**src/rtl/gfx_bus_arbiter_pkg.sv**
```systemverilog
// rtl/gfx_bus_arbiter_pkg.sv - shared register map and arbiter state type
package gfx_bus_arbiter_pkg;

    localparam logic [3:0] PADDLE1_X   = 4'd0;
    localparam logic [3:0] PADDLE1_Y   = 4'd1;
    localparam logic [3:0] PADDLE2_X   = 4'd2;
    localparam logic [3:0] PADDLE2_Y   = 4'd3;
    localparam logic [3:0] BALL_X      = 4'd4;
    localparam logic [3:0] BALL_Y      = 4'd5;
    localparam logic [3:0] SCORE_P1    = 4'd6;
    localparam logic [3:0] SCORE_P2    = 4'd7;
    localparam logic [3:0] FRAME_COUNT = 4'd8;
    localparam logic [3:0] GAME_STATE  = 4'd9;

    localparam int GFX_NUM_REGS = 10;

    typedef enum logic {IDLE, BURST} arb_state_t;

endpackage

```
**src/rtl/gfx_bus_arbiter_pick.sv**
```systemverilog
// rtl/gfx_bus_arbiter_pick.sv - 2-way round-robin grant selector
module gfx_rr_pick (
    input  logic valid0,
    input  logic valid1,
    input  logic last_grant,
    output logic grant,
    output logic any
);
    // On a tie the master that did not win last time goes first.
    assign grant = (valid0 && valid1) ? ~last_grant : valid1;
    assign any   = valid0 | valid1;
endmodule

```
**src/rtl/gfx_bus_arbiter.sv**
```systemverilog
// rtl/gfx_bus_arbiter.sv - two-master arbiter for the graphics register bus
module gfx_bus_arbiter
    import gfx_bus_arbiter_pkg::*;
#(
    parameter int NUM_REGS     = GFX_NUM_REGS,
    parameter int MAX_LOCK     = 4,
    parameter int LOCK_TIMEOUT = 8
) (
    input  logic        clk,
    input  logic        rst,
    input  logic        frame_end,
    input  logic        req0_valid,
    input  logic        req0_write,
    input  logic        req0_lock,
    input  logic [3:0]  req0_addr,
    input  logic [15:0] req0_wdata,
    output logic        req0_ready,
    output logic        req0_rvalid,
    output logic [15:0] req0_rdata,
    output logic        req0_err,
    input  logic        req1_valid,
    input  logic        req1_write,
    input  logic        req1_lock,
    input  logic [3:0]  req1_addr,
    input  logic [15:0] req1_wdata,
    output logic        req1_ready,
    output logic        req1_rvalid,
    output logic [15:0] req1_rdata,
    output logic        req1_err,
    output logic        gfx_chipselect,
    output logic        gfx_read,
    output logic [3:0]  gfx_addr,
    output logic [15:0] gfx_wdata,
    input  logic [15:0] gfx_rdata,
    output logic        torn
);
    localparam int BW = $clog2(MAX_LOCK + 1);
    localparam int IW = $clog2(LOCK_TIMEOUT + 1);

    arb_state_t    state;
    logic          last_grant;
    logic          owner;
    logic [BW-1:0] beats;
    logic [IW-1:0] idle_cnt;
    logic          gfx_id;

    logic          pick_grant, pick_any;
    logic          xfer, xfer_id, x_write, x_lock, addr_ok, last_beat;
    logic [3:0]    x_addr;
    logic [15:0]   x_wdata;

    gfx_rr_pick u_pick (
        .valid0     (req0_valid),
        .valid1     (req1_valid),
        .last_grant (last_grant),
        .grant      (pick_grant),
        .any        (pick_any)
    );

    always_comb begin
        req0_ready = 1'b0;
        req1_ready = 1'b0;
        if (state == IDLE) begin
            req0_ready = pick_any && !pick_grant;
            req1_ready = pick_any && pick_grant;
        end else begin
            req0_ready = !owner && req0_valid;
            req1_ready = owner && req1_valid;
        end
    end

    // Ready is only ever raised alongside valid, so ready alone marks a transfer.
    assign xfer      = req0_ready | req1_ready;
    assign xfer_id   = req1_ready;
    assign x_write   = xfer_id ? req1_write : req0_write;
    assign x_lock    = xfer_id ? req1_lock  : req0_lock;
    assign x_addr    = xfer_id ? req1_addr  : req0_addr;
    assign x_wdata   = xfer_id ? req1_wdata : req0_wdata;
    assign addr_ok   = int'(x_addr) < NUM_REGS;
    assign last_beat = (state == BURST) && xfer &&
                       (!x_lock || beats == BW'(MAX_LOCK - 1));

    always_ff @(posedge clk) begin
        if (rst) begin
            state          <= IDLE;
            last_grant     <= 1'b1;
            owner          <= 1'b0;
            beats          <= '0;
            idle_cnt       <= '0;
            gfx_id         <= 1'b0;
            gfx_chipselect <= 1'b0;
            gfx_read       <= 1'b0;
            gfx_addr       <= '0;
            gfx_wdata      <= '0;
            req0_rvalid    <= 1'b0;
            req1_rvalid    <= 1'b0;
            req0_rdata     <= '0;
            req1_rdata     <= '0;
            req0_err       <= 1'b0;
            req1_err       <= 1'b0;
            torn           <= 1'b0;
        end else begin
            gfx_chipselect <= xfer && addr_ok;
            gfx_read       <= xfer && addr_ok && !x_write;
            gfx_addr       <= (xfer && addr_ok) ? x_addr : 4'd0;
            gfx_wdata      <= (xfer && addr_ok && x_write) ? x_wdata : 16'd0;
            gfx_id         <= xfer_id;
            req0_err       <= xfer && !addr_ok && !xfer_id;
            req1_err       <= xfer && !addr_ok && xfer_id;

            req0_rvalid <= gfx_chipselect && gfx_read && !gfx_id;
            req1_rvalid <= gfx_chipselect && gfx_read && gfx_id;
            if (gfx_chipselect && gfx_read && !gfx_id) req0_rdata <= gfx_rdata;
            if (gfx_chipselect && gfx_read && gfx_id)  req1_rdata <= gfx_rdata;

            // A burst closing on its own final beat is not torn by the frame latch.
            torn <= frame_end && (state == BURST) && !last_beat;

            case (state)
                IDLE: begin
                    if (xfer) begin
                        last_grant <= xfer_id;
                        if (x_lock && MAX_LOCK > 1) begin
                            state    <= BURST;
                            owner    <= xfer_id;
                            beats    <= BW'(1);
                            idle_cnt <= '0;
                        end
                    end
                end
                BURST: begin
                    if (xfer) begin
                        beats    <= beats + BW'(1);
                        idle_cnt <= '0;
                        if (last_beat) state <= IDLE;
                    end else if (idle_cnt == IW'(LOCK_TIMEOUT - 1)) begin
                        state    <= IDLE;
                        idle_cnt <= '0;
                    end else begin
                        idle_cnt <= idle_cnt + IW'(1);
                    end
                end
                default: state <= IDLE;
            endcase
        end
    end
endmodule

```
**config.mk**
```make
export PLATFORM = ihp-sg13g2
export DESIGN_NAME = gfx_bus_arbiter
export DESIGN_NICKNAME = d
export VERILOG_FILES = /design/src/rtl/gfx_bus_arbiter_pkg.sv /design/src/rtl/gfx_bus_arbiter_pick.sv /design/src/rtl/gfx_bus_arbiter.sv
export SDC_FILE = /design/constraint.sdc
export NUM_CORES = 1
export LEC_CHECK = 0
export ABC_CLOCK_PERIOD_IN_PS = 3200
export BUFFER_PORTS_ARGS = -buffer_cell sg13g2_buf_2
export CAP_MARGIN = 20
export CORE_ASPECT_RATIO = 1.5
export CORE_MARGIN = 20
export CORE_UTILIZATION = 54
export DETAILED_ROUTE_END_ITERATION = 7
export GPL_ROUTABILITY_DRIVEN = 0
export GPL_TIMING_DRIVEN = 0
export PLACE_DENSITY = 0.87
export SYNTH_ARGS = -nofsm -noshare
export SYNTH_HDL_FRONTEND = slang
export SYNTH_SLANG_ARGS = --single-unit
```
**constraint.sdc**
```tcl
create_clock -name clk -period 3.2 [get_ports clk]
set_clock_uncertainty 0.15 [all_clocks]
set_input_delay 0.32 -clock clk [delete_from_list [all_inputs] [get_ports clk]]
set_output_delay 0.32 -clock clk [all_outputs]
set_load 0.03 [all_outputs]
```
==> results of run 1 <==
[metal layers]
metal | wire (µm) | up-vias | part of all wire | track usage
Metal5 | 0 | - | 0 | 0
Metal4 | 545 | 0 | 0.039 | 0
Metal3 | 5290 | 93 | 0.37 | 0.120
Metal2 | 8280 | 1375 | 0.59 | 0.273
Metal1 | - | 1619 | - | -
[where the power goes]
| group | switching, µW | total [µW] | internal, µW |
|---|---|---|---|
| clock network | 244 | 630 | 385 |
| logic | 112 | 190 | 78.1 |
| registers | 8.70 | 1220 | 1220 |
| total | 365 | 2040 | 1680 |
[layout make-up]
cell class	count	share of cell area
flip-flops and latches	70	0.417
inverters	11	0.00728
plain buffers	21	0.0234
clock inverters	10	0.00662
clock buffers	17	0.0477
multi-input cells	240	0.256
repair buffers	156	0.181
tie cells	70	0.0618
[what timing repair did]
item                      CTS  global route
gates resized for setup     0             0
hold endpoints to repair    4             7
hold buffers                5             9
[sequential cells by signal, summed over array words and instances (netlist names)]
register        flops
req1_rdata         16
req1_rvalid         1
req0_err            1
owner               1
idle_cnt            4
gfx_read            1
req1_err            1
state               1
torn                1
gfx_id              1
beats               3
req0_rvalid         1
gfx_wdata          16
req0_rdata         16
gfx_chipselect      1
gfx_addr            4
last_grant          1
[through the flow]
| stage | hold slack, ns | worst slack (ns) |
|---|---|---|
| floorplan | 0.0995 | 1.83 |
| global placement | 0.108 | 1.54 |
| detailed placement | 0.116 | 1.22 |
| CTS | 0.00178 | 0.935 |
| global route | 0.00235 | 0.754 |
| finish | 0.0139 | 0.887 |
[worst min-delay path by stage]
stage and endpoint:
3_3_place_gp idle_cnt[3], 2_1_floorplan idle_cnt[3], 4_1_cts gfx_wdata[0], 6_report gfx_wdata[5]
3_5_place_dp idle_cnt[3], 5_1_grt gfx_wdata[5]
[worst max-delay path: cells and delay by family, from the launching register on]
kind / cells / cell delay, ns
multiplexers: 1 / 0.20
AO/OA/AOI/OAI: 1 / 0.09
AND/OR/NAND/NOR: 3 / 0.29
buffers and inverters: 8 / 1.27
flip-flops: 1 / 0.19
[cells in the mapped netlist]
library cell  count
a21o_1            2
a21oi_1          49
a21oi_2          10
a221oi_1          2
a22oi_1           2
and2_1            6
and3_1            1
buf_1            16
buf_2             1
buf_4             3
buf_8             1
dfrbpq_1         70
inv_1            11
mux2_1            5
nand2_1         114
nand2b_1          1
nand2b_2          1
nand3_1           6
nand3b_1          2
nand4_1           1
nor2_1            9
nor2b_1           5
nor3_1            7
nor4_1            3
o21ai_1          12
or2_1             1
or3_1             1
tiehi             1
[cells by family after synthesis]
family,count (synthesis),synth area share
and+or+nand+nor,158,0.214
AOI/OAI and AO/OA,77,0.134
DFF,70,0.592
buffers and inverters,32,0.0435
muxes,5,0.0157
other,1,0.00125
==> results.py, run 1 <==
metrics = {
    "synthesis": {
        "netlist.area_leader.share": 0.592,
        "yosys_warnings": 1,
        "syn_inst": 343,
        "synth_seq_cells": 70,
        "synth_area_um2": 5790,
        "avgSynthCellArea_um2": 16.9,
        "synth_top_area_cell": "dfrbpq_1",
        "yosys.cell_types.count": 28,
        "synth.area.top_cells": "dfrbpq_1, nand2_1, a21oi_1",
        "synth-seq-area-share": 0.592,
    },
    "route": {
        "via_per_inst": 5.19,
        "routedWlPerCell_um": 23.7,
        "dr.pass1.iters": 4,
        "wl_mm": 14.1,
        "drc": 0,
        "antenna_left": 0,
        "drtIter0Drc": 190,
        "vias": 3087,
    },
    "finish": {
        "layout_commonest_cell": "buf_2",
        "num_antenna_cells": 0,
        "instances_no_fill": 595,
        "fillers": 412,
        "fin_area_um2": 8220,
        "multi_input_area_um2": 2100,
        "final_nets": 652,
        "register_area_um2": 3430,
        "final_cell_mix": "buf_2, nand2_1, dfrbpq_1, tiehi, a21oi_1",
        "utilization": 0.809,
        "drive_gt1_frac": 0.266,
        "areaGrowthSynthToFinish_pct": 42.0,
    },
    "critical_path": {
        "slowest_stage": "dlygate4sd3_1",
        "regToRegSetupSlack_ns": 0.89,
        "regToRegStartpoint": "state",
        "crit_chain": "buf_4 > buf_1 > nand2b_2 > nand3_1 > buf_4 > buf_1 > mux2_1 > or3_1 > buf_4 > buf_8 > buf_1 > a21oi_2 > dlygate4sd3_1",
        "worstRegToRegCells": 13,
        "startpoint_type": "flip-flop",
        "end_kind": "flip-flop",
        "critPathRequiredTime_ns": 3.26,
        "critPathLaunch": "state",
        "max_stage_delay_ns": 0.38,
        "arrival_ns": 2.37,
        "worstSetupPathType": "flip-flop to flip-flop",
        "regToRegEndpoint": "gfx_wdata[2]",
        "endpoint": "gfx_wdata[2]",
        "cp_max_fo": 8,
    },
    "clocking": {
        "cts_made_buffers": 17,
        "htreeDepth": 4,
        "cts_tree": "built",
        "ctsRootBufferMaster": "buf_4",
        "clk_latency_ns": 0.33,
        "cts_sinks": 70,
        "cts_buffer_depth": 2,
        "clk_pin_slew_worst_paths_ns": 0.03,
        "cts_setup_buffers": 0,
    },
    "timing": {
        "drv_slew": 0,
        "drv_fanout": 1,
        "fin_crit_sh": 0.723,
        "period_needed_ns": 2.31,
        "report.final.setup_viol": 0,
        "fmax_ghz": 0.432,
        "rsz0062_at_grt": "no",
        "maxSlewHeadroom": 0.884,
        "final-hold-violation-count": 0,
        "tightest_slew_ns": 0.290,
        "setup_tns_ns": 0,
    },
    "floorplanning": {
        "core_um2": 10200,
        "die_area_um2": 20800,
        "die_w_um": 125,
        "start_util": 0.570,
        "n_tap_cell": 0,
        "io_pins": 126,
        "fp.dieH_um": 167,
        "num_rows": 32,
    },
    "min_path": {
        "holdPathStages": 3,
        "hp-start": "req1_wdata[5]",
        "worstHoldPathType": "primary input to flip-flop",
    },
    "placed_design": {
        "io_buffer_count": 125,
        "dp_hpwl_mm": 11.2,
        "postPlaceCellArea_um2": 7550,
        "dp_cells": 554,
    },
    "flow_run": {
        "maxCapViolCount": 0,
    },
    "global_route": {
        "grt_usage": 0.0933,
        "grt-ovfl-total": 0,
        "antenna_found_initial": 0,
        "grt_max_degree": 17,
        "grt_pass1_wl_mm": 21.2,
        "grt_pass1_vias": 3038,
    },
    "power": {
        "p_leak_uw": 0.179,
        "p_total_uw": 2040,
        "peakVddDrop_uv": 1770,
        "powerDensity_nw_per_um2": 249,
    },
    "outcome": {
        "status": "finished, violations left",
        "violations": "fanout limit",
    },
}
No activity file was read; power rests on OpenSTA's default activity.
==> inputs of run 2 (changes only) <==
- ABC_CLOCK_PERIOD_IN_PS: 3200 -> 2009
- CORE_UTILIZATION: 54 -> 46
- PLACE_DENSITY: 0.87 -> 0.78
- clock period: 3.2 -> 2.01 ns (I/O delays scaled with it)
==> run 2 against run 1 <==
The run still ends with fanout limit unresolved. Routed wire length up 14%. Sequential share of layout area down 3.5 points. Critical path depth down 2. Worst hold slack better by 0.017 ns. Via count up 7.6%. Die area up 12%. Critical path type unchanged. Critical endpoint is now gfx_wdata[14]. Highest routed layer is now Metal5.
==> results.py, run 2 (synthesis gave the netlist of run 1 again) <==
metrics = {
    "finish": {
        "final_nets": 698,
        "largestRegisters": "gfx_wdata: 16 flops, req0_rdata: 16 flops, req1_rdata: 16 flops",
        "layout_commonest_cell": "buf_2",
        "areaGrowthSynthToFinish_pct": 55.0,
        "instances_no_fill": 641,
        "fillers": 506,
        "drive_gt1_frac": 0.250,
        "final_cell_mix": "buf_2, nand2_1, dfrbpq_1, tiehi, dlygate4sd3_1",
        "num_antenna_cells": 0,
    },
    "floorplanning": {
        "die_area_um2": 23400,
        "num_rows": 35,
        "start_util": 0.480,
        "core_um2": 12100,
        "io_pins": 126,
        "n_tap_cell": 0,
        "fp.dieH_um": 177,
        "die_w_um": 132,
    },
    "timing": {
        "final.setup.worst_slack_ns": 0.148,
        "final-hold-violation-count": 0,
        "tightest_slew_ns": 0.289,
        "rsz0062_at_grt": "no",
        "drv_fanout": 1,
        "setup_tns_ns": 0,
        "report.final.setup_viol": 0,
        "maxSlewHeadroom": 0.885,
        "period_needed_ns": 1.86,
        "drv_slew": 0,
        "fmax_ghz": 0.537,
        "fin_crit_sh": 0.926,
        "fin_hold_ws_ns": 0.0305,
    },
    "route": {
        "dr.pass1.iters": 4,
        "via_per_inst": 5.18,
        "drc": 0,
        "antenna_left": 0,
        "vias": 3322,
        "wl_mm": 16.1,
        "drtIter0Drc": 179,
        "routedWlPerCell_um": 25.0,
    },
    "power": {
        "peakVddDrop_uv": 4020,
        "p_leak_uw": 0.267,
        "powerDensity_nw_per_um2": 369,
        "p_total_uw": 3310,
    },
    "clocking": {
        "clk_pin_slew_worst_paths_ns": 0.03,
        "cts_tree": "built",
        "clk_latency_ns": 0.33,
        "htreeDepth": 4,
        "cts_buffer_depth": 2,
        "cts_made_buffers": 17,
        "cts_setup_buffers": 0,
        "ctsRootBufferMaster": "buf_4",
        "cts_sinks": 70,
    },
    "global_route": {
        "grt_pass1_wl_mm": 24.4,
        "grt_pass1_vias": 3392,
        "grt_max_degree": 17,
        "antenna_found_initial": 0,
        "grt-ovfl-total": 0,
        "grt_usage": 0.0972,
    },
    "outcome": {
        "violations": "fanout limit",
        "status": "finished, violations left",
    },
    "critical_path": {
        "end_kind": "flip-flop",
        "worstRegToRegCells": 11,
        "critPathRequiredTime_ns": 2.08,
        "regToRegSetupSlack_ns": 0.15,
        "worstSetupPathType": "flip-flop to flip-flop",
        "cp_max_fo": 8,
        "regToRegEndpoint": "gfx_wdata[14]",
        "startpoint_type": "flip-flop",
        "regToRegStartpoint": "state",
        "arrival_ns": 1.93,
    },
    "flow_run": {
        "maxCapViolCount": 0,
    },
    "placed_design": {
        "io_buffer_count": 125,
        "dp_hpwl_mm": 11.0,
        "dp_worst_setup_slack_ns": 0.107,
        "dp_cells": 554,
    },
    "min_path": {
        "hp-start": "req0_lock",
        "hold_end": "owner",
        "worstHoldPathType": "primary input to flip-flop",
        "holdPathStages": 4,
    },
}
-- run 2: layout make-up --
type | count | area, µm² | share of cell area
Clock inverter | 10 | 54.4 | 0.00606
Multi-Input combinational cell | 240 | 2100 | 0.234
Sequential cell | 70 | 3430 | 0.382
Tie cell | 70 | 508 | 0.0566
Buffer | 21 | 192 | 0.0214
Inverter | 11 | 59.9 | 0.00667
Timing Repair Buffer | 202 | 2240 | 0.250
Clock buffer | 17 | 392 | 0.0436
-- run 2: per-stage QoR --
step | cell area [µm²] | util
3_5_place_dp | 7550 | 0.626
4_1_cts | 8980 | 0.744
2_1_floorplan | 6290 | -
6_report | 8980 | 0.744
3_3_place_gp | 7430 | 0.615
5_1_grt | 8980 | 0.744
-- run 2: worst max path at each step --
stage               start             to  slack, ns  cells after the start
2_1_floorplan  req0_valid   gfx_wdata[2]       0.75                      8
3_3_place_gp   req0_valid   gfx_wdata[6]       0.55                      9
3_5_place_dp        state   gfx_wdata[6]       0.11                     12
4_1_cts             state  gfx_wdata[12]       0.02                     11
5_1_grt             state  gfx_wdata[14]       0.02                     11
6_report            state  gfx_wdata[14]       0.15                     11
-- run 2: repair_timing --
action,in CTS,in global routing
resized for setup,0,2
endpoints found under the setup margin,0,12
hold buffers,60,0
hold endpoints to repair,57,0
-- run 2: power breakdown --
part	internal, µW	total (µW)	switching [µW]
registers	1930	1950	13.7
logic	174	368	194
clock network	614	997	384
-- run 2: layer usage --
layer | share of wire | routed length [µm] | track usage
Metal2 | 0.56 | 8920 | 0.273
Metal3 | 0.39 | 6320 | 0.133
Metal4 | 0.048 | 775 | 0.00266
Metal5 | 0.0028 | 45 | 0
-- run 2: worst max-delay path, cell delays in order (launching register included) --
cell and delay (ns):
dfrbpq_1 0.19, buf_4 0.10, buf_2 0.11, nand2b_2 0.06
nand3_1 0.06, buf_4 0.11, buf_2 0.12, mux2_1 0.18
or3_1 0.13, buf_4 0.10, a21oi_1 0.07, dlygate4sd3_1 0.37
==> inputs of run 3 (changes only) <==
- REMOVE_ABC_BUFFERS: default -> 1
==> run 3 against run 2 <==
The flow still finishes with violations (fanout limit). Register-to-register slack about the same. Clock power about the same. First-iteration DRC count increased by 40%. Worst setup slack got worse by 0.035 ns. Routed wire length increased by 2.1%. Utilization decreased by 0.60 points. Power increased by 0.31%. Sequential share of layout area increased by 0.31 points. Flip-flop and latch count unchanged.
==> results.py, run 3 (synthesis gave the netlist of run 1 again) <==
metrics = {
    "floorplanning": {
        "fp.dieH_um": 177,
        "die_w_um": 132,
        "n_tap_cell": 0,
        "io_pins": 126,
        "num_rows": 35,
        "core_um2": 12100,
        "die_area_um2": 23400,
        "start_util": 0.480,
    },
    "global_route": {
        "metal3_usage": 0.140,
        "grt-ovfl-total": 0,
        "busiest_layer": "Metal2",
        "grt_pass1_wl_mm": 24.7,
        "grt_max_degree": 17,
        "grt_usage": 0.0989,
        "antenna_found_initial": 0,
        "metal4_usage": 0.00511,
        "grtUsagemetal2": 0.270,
        "grt_pass1_vias": 3368,
    },
    "finish": {
        "utilization": 0.738,
        "largestRegisters": "gfx_wdata: 16 flops, req0_rdata: 16 flops, req1_rdata: 16 flops",
        "layout_commonest_cell": "buf_2",
        "final_cell_mix": "buf_2, nand2_1, dfrbpq_1, tiehi, dlygate4sd3_1",
        "num_antenna_cells": 0,
        "areaGrowthSynthToFinish_pct": 53.8,
        "drive_gt1_frac": 0.254,
        "final_nets": 688,
        "fillers": 509,
    },
    "timing": {
        "report.final.setup_viol": 0,
        "fin_crit_sh": 0.944,
        "maxSlewHeadroom": 0.865,
        "fmax_ghz": 0.527,
        "drv_slew": 0,
        "final.setup.worst_slack_ns": 0.113,
        "final-hold-violation-count": 0,
        "tightest_slew_ns": 0.339,
        "fin_hold_ws_ns": 0.0285,
        "drv_fanout": 1,
        "setup_tns_ns": 0,
        "period_needed_ns": 1.90,
    },
    "route": {
        "drtIter0Drc": 251,
        "antenna_left": 0,
        "drc": 0,
        "via_per_inst": 5.27,
        "wl_mm": 16.4,
        "dr.pass1.iters": 4,
        "routedWlPerCell_um": 26.0,
        "vias": 3323,
    },
    "clocking": {
        "cts_made_buffers": 17,
        "cts_sinks": 70,
        "ctsRootBufferMaster": "buf_4",
        "cts_buffer_depth": 2,
        "clk_pin_slew_worst_paths_ns": 0.03,
        "cts_tree": "built",
        "clk_latency_ns": 0.33,
        "htreeDepth": 4,
        "cts_setup_buffers": 0,
    },
    "critical_path": {
        "worstSetupPathType": "primary input to output pin",
        "arrival_ns": 1.55,
        "critPathRequiredTime_ns": 1.66,
        "startpoint_type": "primary input",
        "cp_max_fo": 8,
        "crit_chain": "dlygate4sd3_1 > buf_2 > nand3b_1 > nand3_1 > buf_1 > buf_4 > inv_2 > buf_4 > buf_4 > buf_2",
        "cp_common_cell": "buf_4",
        "end_kind": "output pin",
        "cp_top_family": "buffers and inverters",
        "critPathBufInv": 8,
        "max_stage_delay_ns": 0.36,
        "slowest_stage": "dlygate4sd3_1",
    },
    "min_path": {
        "worstHoldPathType": "primary input to flip-flop",
    },
    "outcome": {
        "violations": "fanout limit",
        "status": "finished, violations left",
    },
    "power": {
        "peakVddDrop_uv": 3890,
        "p_leak_uw": 0.269,
        "powerDensity_nw_per_um2": 373,
        "p_total_uw": 3320,
    },
    "placed_design": {
        "dp_worst_setup_slack_ns": -0.0319,
        "dp_hpwl_mm": 10.8,
        "io_buffer_count": 125,
    },
    "flow_run": {
        "maxCapViolCount": 0,
    },
}
[run 3: cell types whose count changed in the layout (fill, tap and decap cells not counted), sizes merged]
cell         change
buf             -11
dlygate4sd3      +1
[run 3: final timing paths]
check / startpoint / end / slack (ns) / cells after the start
setup / recovery: req0_valid / req1_ready / 0.11 / 10
hold / removal: rst / req1_rdata[14] / 0.03 / 3
setup reg to reg: state / gfx_wdata[14] / 0.14 / 10
hold reg to reg: idle_cnt[3] / idle_cnt[3] / 0.13 / 2
[run 3: metrics by stage]
step / instance area, µm² / instances
6_report: 8910 / 631
2_1_floorplan: 6100 / 391
3_5_place_dp: 7430 / 543
4_1_cts: 8870 / 630
5_1_grt: 8910 / 631
3_3_place_gp: 7230 / 516
[run 3: worst register-to-register path, stage by stage, from the launching register on]
cell and delay, ns:
dfrbpq_1 0.20, buf_4 0.11, nand3b_1 0.16, nand3_1 0.07, buf_1 0.14, buf_4 0.16, mux2_1 0.16, or3_1 0.16
buf_2 0.16, buf_2 0.17, a21oi_1 0.11
[run 3: power breakdown]
part / internal (µW) / switching (µW) / total [µW]
registers: 1930 / 14.4 / 1950
logic: 172 / 195 / 367
clock network: 614 / 395 / 1010
[run 3: layout make-up]
| class | instances | area (µm²) | share of cell area |
|---|---|---|---|
| flip-flops and latches | 70 | 3430 | 0.385 |
| inverters | 11 | 61.7 | 0.00693 |
| repair buffers | 213 | 2360 | 0.265 |
| clock buffers | 17 | 392 | 0.0440 |
| multi-input cells | 240 | 2100 | 0.236 |
| clock inverters | 10 | 54.4 | 0.00611 |
| tie cells | 70 | 508 | 0.0570 |
[run 3: routing by layer]
metal   routed length [µm]  up-vias  part of all wire
Metal1                   -     1696                 -
Metal2                8830     1520              0.54
Metal4                 806        0             0.049
Metal5                   0        -                 0
Metal3                6760      107              0.41
[run 3: repair_timing]
action,CTS,global route
resized for setup,5,6
pin swaps,0,0
hold endpoints to repair,56,1
hold buffers,60,1
setup endpoints to repair,9,10
